--- config.mk ---
export PLATFORM = ihp-sg13g2
export DESIGN_NAME = seg_scan_ctrl
export DESIGN_NICKNAME = d
export VERILOG_FILES = /design/src/rtl/seg_pkg.sv /design/src/rtl/seg_slot_timer.sv /design/src/rtl/seg_scan_ctrl.sv
export SDC_FILE = /design/constraint.sdc
export NUM_CORES = 1
export LEC_CHECK = 0
export BUFFER_PORTS_ARGS = -buffer_cell sg13g2_buf_2
export CORE_UTILIZATION = 40
export CTS_CLUSTER_SIZE = 8
export DETAILED_ROUTE_END_ITERATION = 8
export PLACE_DENSITY = 0.68
export SYNTH_ARGS = -nofsm -noshare
export SYNTH_HDL_FRONTEND = slang
export SYNTH_HIERARCHICAL = 1
export SYNTH_SLANG_ARGS = --single-unit
--- constraint.sdc ---
create_clock -name clk -period 1.7 [get_ports clk]
set_input_delay 0.425 -clock clk [delete_from_list [all_inputs] [get_ports clk]]
set_output_delay 0.425 -clock clk [all_outputs]
set_load 0.01 [all_outputs]
--- src/rtl/seg_pkg.sv ---
// Shared constants, types and helpers for the multiplexed 7-segment scan controller.
// Segment and anode values are active-low throughout.

package seg_pkg;

    localparam int NUM_DIGITS = 4;

    localparam logic [7:0]            SEG_OFF = 8'hFF;
    localparam logic [NUM_DIGITS-1:0] AN_OFF  = 4'hF;

    typedef logic [$clog2(NUM_DIGITS)-1:0] digit_t;

    typedef enum logic {
        BLANK = 1'b0,
        DRIVE = 1'b1
    } phase_t;

    // Active-low one-hot anode pattern: only the selected digit is pulled low.
    function automatic logic [NUM_DIGITS-1:0] anode_sel(input digit_t d);
        logic [NUM_DIGITS-1:0] a;
        a    = AN_OFF;
        a[d] = 1'b0;
        return a;
    endfunction

endpackage

--- src/rtl/seg_slot_timer.sv ---
// Slot counter and digit index for the display scan; flags the blank window,
// the last cycle of each slot and the frame boundary (last cycle of the last digit).

module seg_slot_timer
    import seg_pkg::*;
#(
    parameter int PRESCALE  = 50000,
    parameter int BLANK_CYC = 16
) (
    input  logic       clk,
    input  logic       rst,
    output logic       in_blank,
    output logic       slot_end,
    output logic       frame_end,
    output logic [1:0] digit
);

    localparam int            CW   = (PRESCALE > 1) ? $clog2(PRESCALE) : 1;
    localparam logic [CW-1:0] LAST = CW'(PRESCALE - 1);

    logic [CW-1:0] cnt;

    // NOTE: sequential state uses non-blocking assignments so every flop samples
    // pre-edge values, independent of the order the always_ff blocks are evaluated.
    always_ff @(posedge clk) begin
        if (rst) begin
            cnt   <= '0;
            digit <= '0;
        end else if (slot_end) begin
            cnt   <= '0;
            digit <= digit + 2'd1;
        end else begin
            cnt   <= cnt + CW'(1);
        end
    end

    assign slot_end  = (cnt == LAST);
    assign frame_end = slot_end && (digit == 2'(NUM_DIGITS - 1));

    // A zero-length blank window would make the compare a constant, so drop it.
    generate
        if (BLANK_CYC > 0) begin : g_blank
            assign in_blank = (cnt < CW'(BLANK_CYC));
        end else begin : g_no_blank
            assign in_blank = 1'b0;
        end
    endgenerate

endmodule

--- src/rtl/seg_scan_ctrl.sv ---
// 4-digit 7-segment scan controller with tear-free shadow/active frame commit.
// Optional feature macro SEG_DIM_EN adds the `bright` input and PWM dimming.

module seg_scan_ctrl
    import seg_pkg::*;
#(
    parameter int PRESCALE  = 50000,
    parameter int BLANK_CYC = 16
) (
    input  logic       clk,
    input  logic       rst,
    input  logic       wr_en,
    input  logic [1:0] wr_addr,
    input  logic [7:0] wr_data,
    input  logic       commit,
`ifdef SEG_DIM_EN
    input  logic [3:0] bright,
`endif
    output logic       pending,
    output logic       frame_done,
    output logic [3:0] anodo,
    output logic [7:0] catodo
);

    logic       in_blank;
    logic       slot_end;
    logic       frame_end;
    logic [1:0] digit;

    logic [7:0] shadow_q  [NUM_DIGITS];
    logic [7:0] shadow_nxt[NUM_DIGITS];
    logic [7:0] active_q  [NUM_DIGITS];

    logic   copy_now;
    logic   pwm_on;
    logic   drive_en;
    phase_t phase;

    seg_slot_timer #(
        .PRESCALE  (PRESCALE),
        .BLANK_CYC (BLANK_CYC)
    ) u_timer (
        .clk       (clk),
        .rst       (rst),
        .in_blank  (in_blank),
        .slot_end  (slot_end),
        .frame_end (frame_end),
        .digit     (digit)
    );

    // Shadow as it will be after this edge, so a write on the boundary cycle
    // lands in the same copy that publishes the frame.
    // NOTE: every always_comb output gets a full default before any conditional
    // update; a missing branch would otherwise infer a latch.
    always_comb begin
        shadow_nxt = shadow_q;
        if (wr_en) begin
            shadow_nxt[wr_addr] = wr_data;
        end
    end

    assign copy_now = frame_end && (pending || commit);

    // NOTE: the buffers are only four registers and their blank-display value is
    // observable after reset, so they are reset explicitly rather than left as RAM.
    always_ff @(posedge clk) begin
        if (rst) begin
            for (int i = 0; i < NUM_DIGITS; i++) begin
                shadow_q[i] <= SEG_OFF;
                active_q[i] <= SEG_OFF;
            end
        end else begin
            shadow_q <= shadow_nxt;
            if (copy_now) begin
                active_q <= shadow_nxt;
            end
        end
    end

    // Boundary wins over a same-cycle commit: the copy consumes it immediately.
    always_ff @(posedge clk) begin
        if (rst) begin
            pending <= 1'b0;
        end else if (copy_now) begin
            pending <= 1'b0;
        end else if (commit) begin
            pending <= 1'b1;
        end
    end

`ifdef SEG_DIM_EN
    logic [3:0] pwm;

    always_ff @(posedge clk) begin
        if (rst) begin
            pwm <= 4'd0;
        end else begin
            pwm <= pwm + 4'd1;
        end
    end

    assign pwm_on = (pwm <= bright);
`else
    assign pwm_on = 1'b1;
`endif

    always_comb begin
        phase    = in_blank ? BLANK : DRIVE;
        drive_en = (phase == DRIVE) && pwm_on;
    end

    always_ff @(posedge clk) begin
        if (rst) begin
            anodo      <= AN_OFF;
            catodo     <= SEG_OFF;
            frame_done <= 1'b0;
        end else begin
            anodo      <= drive_en ? anode_sel(digit) : AN_OFF;
            catodo     <= drive_en ? active_q[digit]  : SEG_OFF;
            frame_done <= frame_end;
        end
    end

endmodule

==> impl_results.md, run 1 <==
* Outcome: finished with violations
* Failing checks: max-fanout violations
* Xor and xnor area share after synthesis at 2.42%
* Chip width at 175 µm
* Post-route worst setup slack at 0.138 ns
* Routed Antenna Nets at 0
* Core footprint at 18900 µm²
* Clock latency on the worst-skew pair at 0.30 ns
* Largest family of logic cells by synthesized area: simple AND/OR/NAND/NOR gates
* VDD IR max at 0.00323 V
* RePlAce Congestion at 0.465
* # clock sinks at 96
* # setup viols final at 0
* DRC viols at 0
* Warnings from Yosys at 4
* IO buf count at 27
* First-pass GRT wire length at 20800 µm
* Starting Density at 41.1%
* Fin crit share at 91.9%
* Simple-gate share of the synthesized area at 14.7%
* Main flop type after synthesis: dfrbpq_1
* Syn Area/Cell at 19.7 µm²
* Share of the synthesized area in the top cell type at 60.4%
* Seq/Total Area, Yosys at 60.4%
* Total GRT Usage at 6.03%
* Worst slew pin tran at 0.333 ns
* Die area at 30500 µm²
* DRT Pass-1 Iters at 4
* FF+latch count, synth at 96
* Post-cts repair resize count at 0
* Total I/O pin count at 28
* Tap cell count at 0
* Compound-Gate Fraction of Synth Area at 12.1%
* Cell row count at 36
* Slowest Stage Delay on Critical Path at 0.22 ns
* Final Skew at 0.0101 ns
* Max Cap Viol at 0
* Worst min path class: in2reg
* NumNets Final at 567
* Worst path cell trace: nor3_1 > nand4_1 > nor2_1 > and3_1 > nand2b_1 > nor2_2 > buf_1 > a22oi_1
* Final WL at 12900 µm
* H-tree depth at 4
* Crit end category: register
* Final Hold Fails at 0
* Share of cells above drive strength 1 at 9.26%
* Post-synth top cells: dfrbpq_1 (96), a22oi_1 (56), inv_1 (40), nand2b_1 (35), nor2_1 (19)
* CTS tree: done
* Gr ovfl total at 0
* Area leader, netlist: dfrbpq_1
* Crit path launch type: register
* Vias in the first global route at 3344
* Slew headroom at 86.7%
* Post-route cell area at 9510 µm²
* Avg Vias per Cell at 5.80
* Post-synthesis cell type count at 33
* Slowest CP cell: dfrbpq_1
* Post-DP HPWL at 10000 µm
* Crit path max fanout at 6
* TritonCTS buffer count at 17
* Largest net degree at the start of global routing at 17
* Via count at 3198
* Most numerous cell in the Yosys netlist: dfrbpq_1
* Inserted Diodes at 0
* Root buf cell: buf_8
* Setup TNS at 0 ns
* Max clock buf depth at 2
* Clk pin slew, worst setup/hold paths at 0.03 ns
* Min Tclk post-route at 1.56 ns
* Final core utilization at 50.2%
* Pins over their fanout limit at 1
* Top post-synthesis cells by area: dfrbpq_1 (60%), a22oi_1 (7.8%), nand2b_1 (4.1%)
* P per Cell Area at 537 nW/µm²
* Final Max Tran Viols at 0
* Hold Buf Count CTS at 0
* Fmax at 640 MHz
* Worst setup path class: reg2reg
* Critical path data required time at 1.86 ns
* RSZ-0062 raised after global routing: false
* Placed instance area at 8750 µm²
* Mux share of post-synthesis cell area at 4.15%
* Number of antenna violations at the first check in global routing at 0
* Mapped Area at 7790 µm²
* Drt initial violations at 137
* Worst EP arrival at 1.72 ns
* Static leakage at 643 nW
* Routed WL per cell at 23.4 µm
* Pre-CTS setup slack at 0.143 ns
* Die height at 175 µm
* Area Growth Syn to Fin at 22.1%
* Post-Syn Instances at 396
final timing paths:
check | start | slack, ns | end | cells past startpoint
setup / recovery | u_timer/cnt[4] | 0.14 | active_q[11] | 8
hold / removal | rst | 0.29 | pending | 2
setup reg to reg | u_timer/cnt[4] | 0.14 | active_q[11] | 8
hold reg to reg | active_q[6] | 0.30 | active_q[6] | 2
sequential cells by signal, indices dropped and copies added, names as in the netlist:
register	flops
anodo	4
frame_done	1
shadow_q	32
pending	1
u_timer/digit	2
u_timer/cnt	16
catodo	8
active_q	32
stage by stage:
stage / instances / hold WS (ns) / power (W)
6_report: 551 / 0.286 / 0.00511
3_5_place_dp: 532 / 0.290 / 0.00308
3_3_place_gp: 532 / 0.288 / 0.00308
2_1_floorplan: 490 / 0.273 / 0.00303
5_1_grt: 551 / 0.261 / 0.00525
4_1_cts: 549 / 0.279 / 0.00514
layout by cell type, fill, tap and decap left out, types with 13 or more instances in the layout:
master / instances
a22oi_1: 56
buf_1: 40
buf_16: 16
buf_2: 28
dfrbpq_1: 96
inv_1: 40
nand2_1: 14
nand2b_1: 35
nor2_1: 19
o21ai_1: 13
tiehi: 96
worst max-delay path: cells and delay by family (launching register included):
| kind | cells | cell delay [ns] |
|---|---|---|
| and+or+nand+nor | 6 | 0.95 |
| AOI/OAI and AO/OA | 1 | 0.09 |
| DFF | 1 | 0.22 |
| buffers and inverters | 1 | 0.17 |
where the power goes:
part	switching [W]	internal (W)	total [W]
Combinational	0.000120	0.0000580	0.000178
Clock	0.000637	0.00141	0.00204
Sequential	0.0000143	0.00287	0.00289
per-layer routing:
| layer | GRT usage (%) | wire length (µm) | vias up |
|---|---|---|---|
| Metal1 | - | - | 1691 |
| Metal2 | 15.0 | 6810 | 1449 |
| Metal3 | 9.75 | 5880 | 58 |
| Metal4 | 0 | 237 | 0 |
| Metal5 | 0 | 0 | - |
area by class of cell:
| class | count | area [µm²] |
|---|---|---|
| flip-flops and latches | 96 | 4700 |
| fillers | 1072 | 9430 |
| inverters | 40 | 218 |
| multi-input cells | 234 | 2600 |
| repair buffers | 68 | 544 |
| clock buffers | 17 | 749 |
| tie cells | 96 | 697 |
timing repair:
action / 4_1_cts / 5_1_grt
endpoints found under the hold margin: 0 / 0
setup endpoints to repair: 0 / 9
setup buffers: 0 / 2
cells by family after synthesis:
group | count (synthesis)
simple gates | 124
flops | 96
xor+xnor | 13
mux | 9
buf+inv | 64
other cells | 2
compound gates | 88
(Power assumes the default switching activity.)
==> run 2: changes to the inputs <==
ABC_AREA = 1   (was unset)
==> impl_results.md, run 2 <==
* Seq/Total Area, Yosys at 60.4% (about the same)
* Cell row count at 36 (unchanged)
* Routed Antenna Nets at 0 (unchanged)
* Setup TNS at 0 ns (unchanged)
* Area leader, netlist: dfrbpq_1
* Post-route worst setup slack at 0.163 ns (+0.0253 ns)
* Chip width at 175 µm (unchanged)
* H-tree depth at 4 (unchanged)
* First-pass GRT wire length at 20800 µm (-0.21%)
* Gr ovfl total at 0 (unchanged)
* Inserted Diodes at 0 (unchanged)
* Share of cells above drive strength 1 at 16.7% (+7.5 points)
* Clk network pwr share at 40.2% (+0.2 points)
* Final Skew at 0.0102 ns (+0.0000680 ns)
* Post-route cell area at 9440 µm² (-0.80%)
* Commonest non-fill, non-tap cell in the layout: nand2_1
* Pins over their fanout limit at 1 (unchanged)
* Warnings from Yosys at 4 (unchanged)
* Worst setup path class: reg2reg
* RSZ-0062 raised after global routing: false
* Share of the synthesized area in the top cell type at 60.4% (about the same)
* Number of antenna violations at the first check in global routing at 0 (unchanged)
* CP top delay family: simple AND/OR/NAND/NOR gates
* Top post-synthesis cells by area: dfrbpq_1 (60%), nand2_1 (11%), nand3_1 (8.2%)
* TritonCTS buffer count at 17 (unchanged)
* Worst slew pin tran at 0.384 ns (+0.0517 ns)
* Hold WS at 0.275 ns (-0.0106 ns)
* Drt initial violations at 182 (+33%)
* Starting Density at 41.1% (unchanged)
* DRT Pass-1 Iters at 4 (unchanged)
* Die height at 175 µm (unchanged)
* Largest net degree at the start of global routing at 17 (unchanged)
* Tap cell count at 0 (unchanged)
* Final core utilization at 49.8% (-0.40 points)
* Psw at 0.000773 W (+0.20%)
* Routed WL per cell at 21.7 µm (-7.3%)
* Core footprint at 18900 µm² (unchanged)
* Pint at 0.00433 W (-0.29%)
* Post-synthesis cell type count at 22 (-33%)
* Worst path cell trace: nand2_2 > nor3_2 > buf_1 > nand4_1 > nor3_2 > nand3_1 > nor3_2 > nand2_2 > nand2_1 > nor2b_2
* Static leakage at 644 nW (+0.18%)
* Vias in the first global route at 3277 (-2.0%)
* Min Tclk post-route at 1.54 ns (-0.0253 ns)
* Die area at 30500 µm² (unchanged)
* Most frequent cells in the layout: nand2_1 (121), dfrbpq_1 (96), tiehi (96)
* # clock sinks at 96 (unchanged)
* Worst EP arrival at 1.71 ns (about the same)
* Failing checks: max-fanout violations
* Crit path launch type: register
* Pre-CTS setup slack at 0.157 ns (+0.0136 ns)
* Total I/O pin count at 28 (unchanged)
* P per Cell Area at 540 nW/µm² (+0.59%)
* NumNets Final at 614 (+8.3%)
* Critical path data required time at 1.88 ns (+0.02 ns)
* Slowest Stage Delay on Critical Path at 0.20 ns (-0.02 ns)
* Final WL at 13000 µm (+0.61%)
* FF+latch count, synth at 96 (unchanged)
* Via count at 3168 (-0.94%)
* Worst min path class: reg2reg
* Max clock buf depth at 2 (unchanged)
* Root buf cell: buf_8
* Crit path max fanout at 4 (-2)
* WP buf/inv at 1 (unchanged)
* Most numerous cell in the Yosys netlist: nand2_1
* Final Max Tran Viols at 0 (unchanged)
* Comb pwr share at 3.3% (-0.2 points)
* RePlAce Congestion at 0.445 (-4.3%)
* Area Growth Syn to Fin at 21.1%
* Main flop type after synthesis: dfrbpq_1
* Crit-path most repeated cell: nor3_2
* Outcome: finished with violations
* CTS tree: done
* Post-synth top cells: nand2_1 (121), dfrbpq_1 (96), nand3_1 (70), nand2_2 (41)
* Slowest CP cell: dfrbpq_1
* Total GRT Usage at 6.04% (+0.0065 points)
* # setup viols final at 0 (unchanged)
* Post CTS Setup Buffer Count at 0 (unchanged)
* Hold Buf Count CTS at 0 (unchanged)
* Fmax at 651 MHz (+1.6%)
* Final Hold Fails at 0 (unchanged)
* Clock latency on the worst-skew pair at 0.30 ns (about the same)
* Placed instance area at 8690 µm² (-0.73%)
* Syn Area/Cell at 17.3 µm² (-12%)
* DRC viols at 0 (unchanged)
* VDD IR max at 0.0441 V (+1300%)
* Clk pin slew, worst setup/hold paths at 0.03 ns (about the same)
* Post-Syn Instances at 451 (+14%)
* Fin crit share at 90.4% (-1.5 points)
* Sw frac at 15.2% (+0.063 points)
* Slew headroom at 84.7% (-2.1 points)
* Crit end category: register
* Sequential group share of total power at 56.5% (about the same)
* Mapped Area at 7790 µm² (unchanged)
* Registers with the most flip-flops: active_q x32, shadow_q x32, u_timer/cnt x16
* Post-DP HPWL at 10200 µm (+1.5%)
* IO buf count at 27 (unchanged)
* Max Cap Viol at 0 (unchanged)
* Avg Vias per Cell at 5.30 (-8.7%)
==> run 2: cell type report <==
| type | instances | area, µm² |
|---|---|---|
| Fill cell | 1109 | 9500 |
| Sequential cell | 96 | 4700 |
| Multi-Input combinational cell | 309 | 2700 |
| Clock buffer | 17 | 749 |
| Tie cell | 96 | 697 |
| Timing Repair Buffer | 55 | 454 |
| Inverter | 25 | 140 |
==> run 2: timing repair <==
action / CTS / global route
gates resized for setup: 0 / 1
setup endpoints to repair: 0 / 1
endpoints found under the hold margin: 0 / 0
==> run 2: worst paths after layout <==
kind,from,endpoint,slack (ns),depth (start not counted)
worst min register to register,u_timer/cnt[0],u_timer/cnt[0],0.28,1
worst max-delay path,u_timer/cnt[0],u_timer/cnt[15],0.16,10
worst min-delay path,u_timer/cnt[0],u_timer/cnt[0],0.28,1
worst max register to register,u_timer/cnt[0],u_timer/cnt[15],0.16,10
==> run 2: worst register-to-register path, stage delays in order, from the launching register on <==
cell	delay (ns)
dfrbpq_1	0.20
nand2_2	0.07
nor3_2	0.10
buf_1	0.13
nand4_1	0.19
nor3_2	0.16
nand3_1	0.18
nor3_2	0.18
nand2_2	0.08
nand2_1	0.04
nor2b_2	0.09
==> run 2: power groups by stage <==
stage          combinational [W]  clock, W  sequential, W
4_1_cts                 0.000167   0.00209        0.00288
3_3_place_gp            0.000164         0        0.00290
3_5_place_dp            0.000165         0        0.00290
2_1_floorplan           0.000122         0        0.00290
5_1_grt                 0.000193   0.00217        0.00288
6_report                0.000170   0.00205        0.00288
==> run 2: kinds of logic (layout without fill, tap and decap cells) <==
kind of cell / count (synthesis) / in the layout / synth area share, %
compound gates: 18 / 18 / 2.46
flops: 96 / 96 / 60.4
other cells: 2 / 96 / 0.186
simple gates: 291 / 291 / 32.1
buf+inv: 44 / 97 / 4.84
==> run 2: layer usage <==
metal | wire length [µm] | vias up | GRT usage [%]
Metal3 | 5390 | 46 | 8.74
Metal2 | 7370 | 1366 | 16.2
Metal1 | - | 1756 | -
Metal4 | 238 | 0 | 0.104
Metal5 | 0 | - | 0
==> run 2: per-stage QoR <==
stage	cells	power (W)
after floorplan	545	0.00302
after global placement	581	0.00307
after detailed placement	581	0.00307
after CTS	598	0.00514
after global routing	598	0.00525
final	598	0.00510
==> run 3: changes to the inputs <==
CELL_PAD_IN_SITES_DETAIL_PLACEMENT = 0   (was unset)
CELL_PAD_IN_SITES_GLOBAL_PLACEMENT = 1   (was unset)
GPL_TIMING_DRIVEN = 0   (was unset)
PLACE_DENSITY = 0.79   (was 0.68)
==> impl_results.md, run 3 (synthesis gave the netlist of run 2 again) <==
* Outcome: finished with violations
* Failing checks: max-fanout violations
* Routed WL per cell at 22.8 µm (+4.9%)
* Avg Vias per Cell at 5.19 (-2.0%)
* Drt initial violations at 106 (-42%)
* Slew headroom at 91.3% (+6.6 points)
* Global routing usage on Metal3 at 10.2% (+1.5 points)
* Final Hold Fails at 0 (unchanged)
* Max Cap Viol at 0 (unchanged)
* Registers with the most flip-flops: active_q x32, shadow_q x32, u_timer/cnt x16
* Min Tclk post-route at 1.56 ns (+0.0272 ns)
* Pre-CTS setup slack at -0.0867 ns (-0.243 ns)
* Sw frac at 15.3% (+0.17 points)
* Pins over their fanout limit at 1 (unchanged)
* Crit path max fanout at 4 (unchanged)
* Via count at 3233 (+2.1%)
* Crit-path most repeated cell: nor3_2
* Worst slew pin tran at 0.219 ns (-0.166 ns)
* Sequential group share of total power at 56.2% (-0.3 points)
* Post-DP HPWL at 11000 µm (+8.7%)
* Multi-input logic area at 2720 µm² (+0.94%)
* DRT Pass-1 Iters at 4 (unchanged)
* NumNets Final at 639 (+4.1%)
* Post-route worst setup slack at 0.136 ns (-0.0272 ns)
* Hold WS at 0.283 ns (+0.00810 ns)
* Final WL at 14200 µm (+9.3%)
* Cell row count at 36 (unchanged)
* Metal2 Track Usage GR at 17.0% (+0.76 points)
* RePlAce Congestion at 0.447 (+0.25%)
* Inserted Diodes at 0 (unchanged)
* Crit end category: register
* Placed instance area at 8850 µm² (+1.9%)
* Critical path data required time at 1.87 ns (about the same)
* # clock sinks at 96 (unchanged)
* Worst min path class: reg2reg
* P per Cell Area at 525 nW/µm² (-2.8%)
* FF/Latch Area at 4700 µm² (about the same)
* Largest net degree at the start of global routing at 17 (unchanged)
* Worst path cell trace: nand2_2 > nor3_2 > buf_1 > nand4_1 > buf_2 > nor3_2 > nand3_1 > nor3_2 > buf_1 > o21ai_1 > nor2b_1
* Final core utilization at 51.5% (+1.7 points)
* Vias in the first global route at 3414 (+4.2%)
* # fillers at 1089 (-1.8%)
* Static leakage at 629 nW (-2.3%)
* Routed Antenna Nets at 0 (unchanged)
* Worst EP arrival at 1.74 ns (+0.03 ns)
* Area Growth Syn to Fin at 25.3%
* Slowest CP cell: dfrbpq_1
* Starting Density at 41.1% (unchanged)
* Number of antenna violations at the first check in global routing at 0 (unchanged)
* Root buf cell: buf_8
* Core footprint at 18900 µm² (unchanged)
* Total I/O pin count at 28 (unchanged)
* Final Skew at 0.00342 ns (-0.00679 ns)
* Most frequent cells in the layout: nand2_1 (121), tiehi (96), dfrbpq_1 (95)
* Commonest non-fill, non-tap cell in the layout: nand2_1
* Post-route cell area at 9760 µm² (+3.4%)
* Crit path launch type: register
* Comb pwr share at 3.7% (+0.4 points)
* Gr ovfl total at 0 (unchanged)
* # setup viols final at 0 (unchanged)
* Fmax at 639 MHz (-1.7%)
* Die height at 175 µm (unchanged)
* Slowest Stage Delay on Critical Path at 0.20 ns (about the same)
* Fin crit share at 92.0% (+1.6 points)
* Final Max Tran Viols at 0 (unchanged)
* Clock latency on the worst-skew pair at 0.29 ns (about the same)
* IO buf count at 27 (unchanged)
* First-pass GRT wire length at 22300 µm (+7.6%)
* Worst setup path class: reg2reg
* Total GRT Usage at 6.60% (+0.56 points)
* Pint at 0.00434 W (+0.33%)
* Chip width at 175 µm (unchanged)
* Max clock buf depth at 2 (unchanged)
* Die area at 30500 µm² (unchanged)
* DRC viols at 0 (unchanged)
* Clk pin slew, worst setup/hold paths at 0.03 ns (about the same)
* CP top delay family: simple AND/OR/NAND/NOR gates
* TritonCTS buffer count at 17 (unchanged)
* Grt Metal4 use at 0% (-0.10 points)
* Psw at 0.000786 W (+1.7%)
* VDD IR max at 0.0219 V (-50%)
* Share of cells above drive strength 1 at 18.6% (+1.9 points)
* Tap cell count at 0 (unchanged)
* GRT busiest layer: Metal2
* Clk network pwr share at 40.1% (about the same)
* H-tree depth at 4 (unchanged)
* CTS tree: done
* WP buf/inv at 3 (+2)
==> run 3: through the flow <==
stage | std cells | TNS (ns) | power [W]
after floorplan | 545 | 0 | 0.00302
final | 623 | 0 | 0.00513
after CTS | 607 | 0 | 0.00516
after detailed placement | 590 | -1.18 | 0.00309
after global routing | 623 | -0.0154 | 0.00528
after global placement | 572 | 0 | 0.00308
==> run 3: timing repair <==
action,CTS,global route
hold buffers,0,0
setup endpoints to repair,16,28
pin swaps,0,5
cloned,0,0
setup buffers,0,16
resized for setup,3,6
==> run 3: final timing paths <==
check	from	endpoint	slack, ns	cells after the start
setup / recovery	u_timer/cnt[0]	u_timer/cnt[14]	0.14	11
hold reg to reg	u_timer/cnt[0]	u_timer/cnt[0]	0.28	1
setup reg to reg	u_timer/cnt[0]	u_timer/cnt[14]	0.14	11
hold / removal	u_timer/cnt[0]	u_timer/cnt[0]	0.28	1
==> run 3: final cells by class <==
| class | instances | area share [%] |
|---|---|---|
| sequential | 96 | 48.2 |
| multi-input combinational | 309 | 27.9 |
| clock buffer | 17 | 7.68 |
| buffer | 19 | 2.49 |
| inverter | 25 | 1.43 |
| timing repair buffer | 61 | 5.20 |
| tie | 96 | 7.14 |
==> run 3: metal layers <==
| metal | wire length, µm | up-vias |
|---|---|---|
| Metal5 | 0 | - |
| Metal4 | 266 | 0 |
| Metal3 | 6080 | 35 |
| Metal2 | 7860 | 1399 |
| Metal1 | - | 1799 |
==> run 3: worst register-to-register path, delay by kind of cell (launching register included) <==
kind	cells	stage delay [ns]
AO/OA/AOI/OAI	1	0.06
buffers and inverters	3	0.33
flip-flops	1	0.20
AND/OR/NAND/NOR	7	0.85
==> run 3: power groups by stage <==
| stage | Combinational [W] | Sequential, W | Clock (W) |
|---|---|---|---|
| after global placement | 0.000173 | 0.00290 | 0 |
| after global routing | 0.000214 | 0.00288 | 0.00218 |
| after CTS | 0.000184 | 0.00288 | 0.00209 |
| after detailed placement | 0.000182 | 0.00290 | 0 |
| after floorplan | 0.000122 | 0.00290 | 0 |
| final | 0.000189 | 0.00288 | 0.00206 |
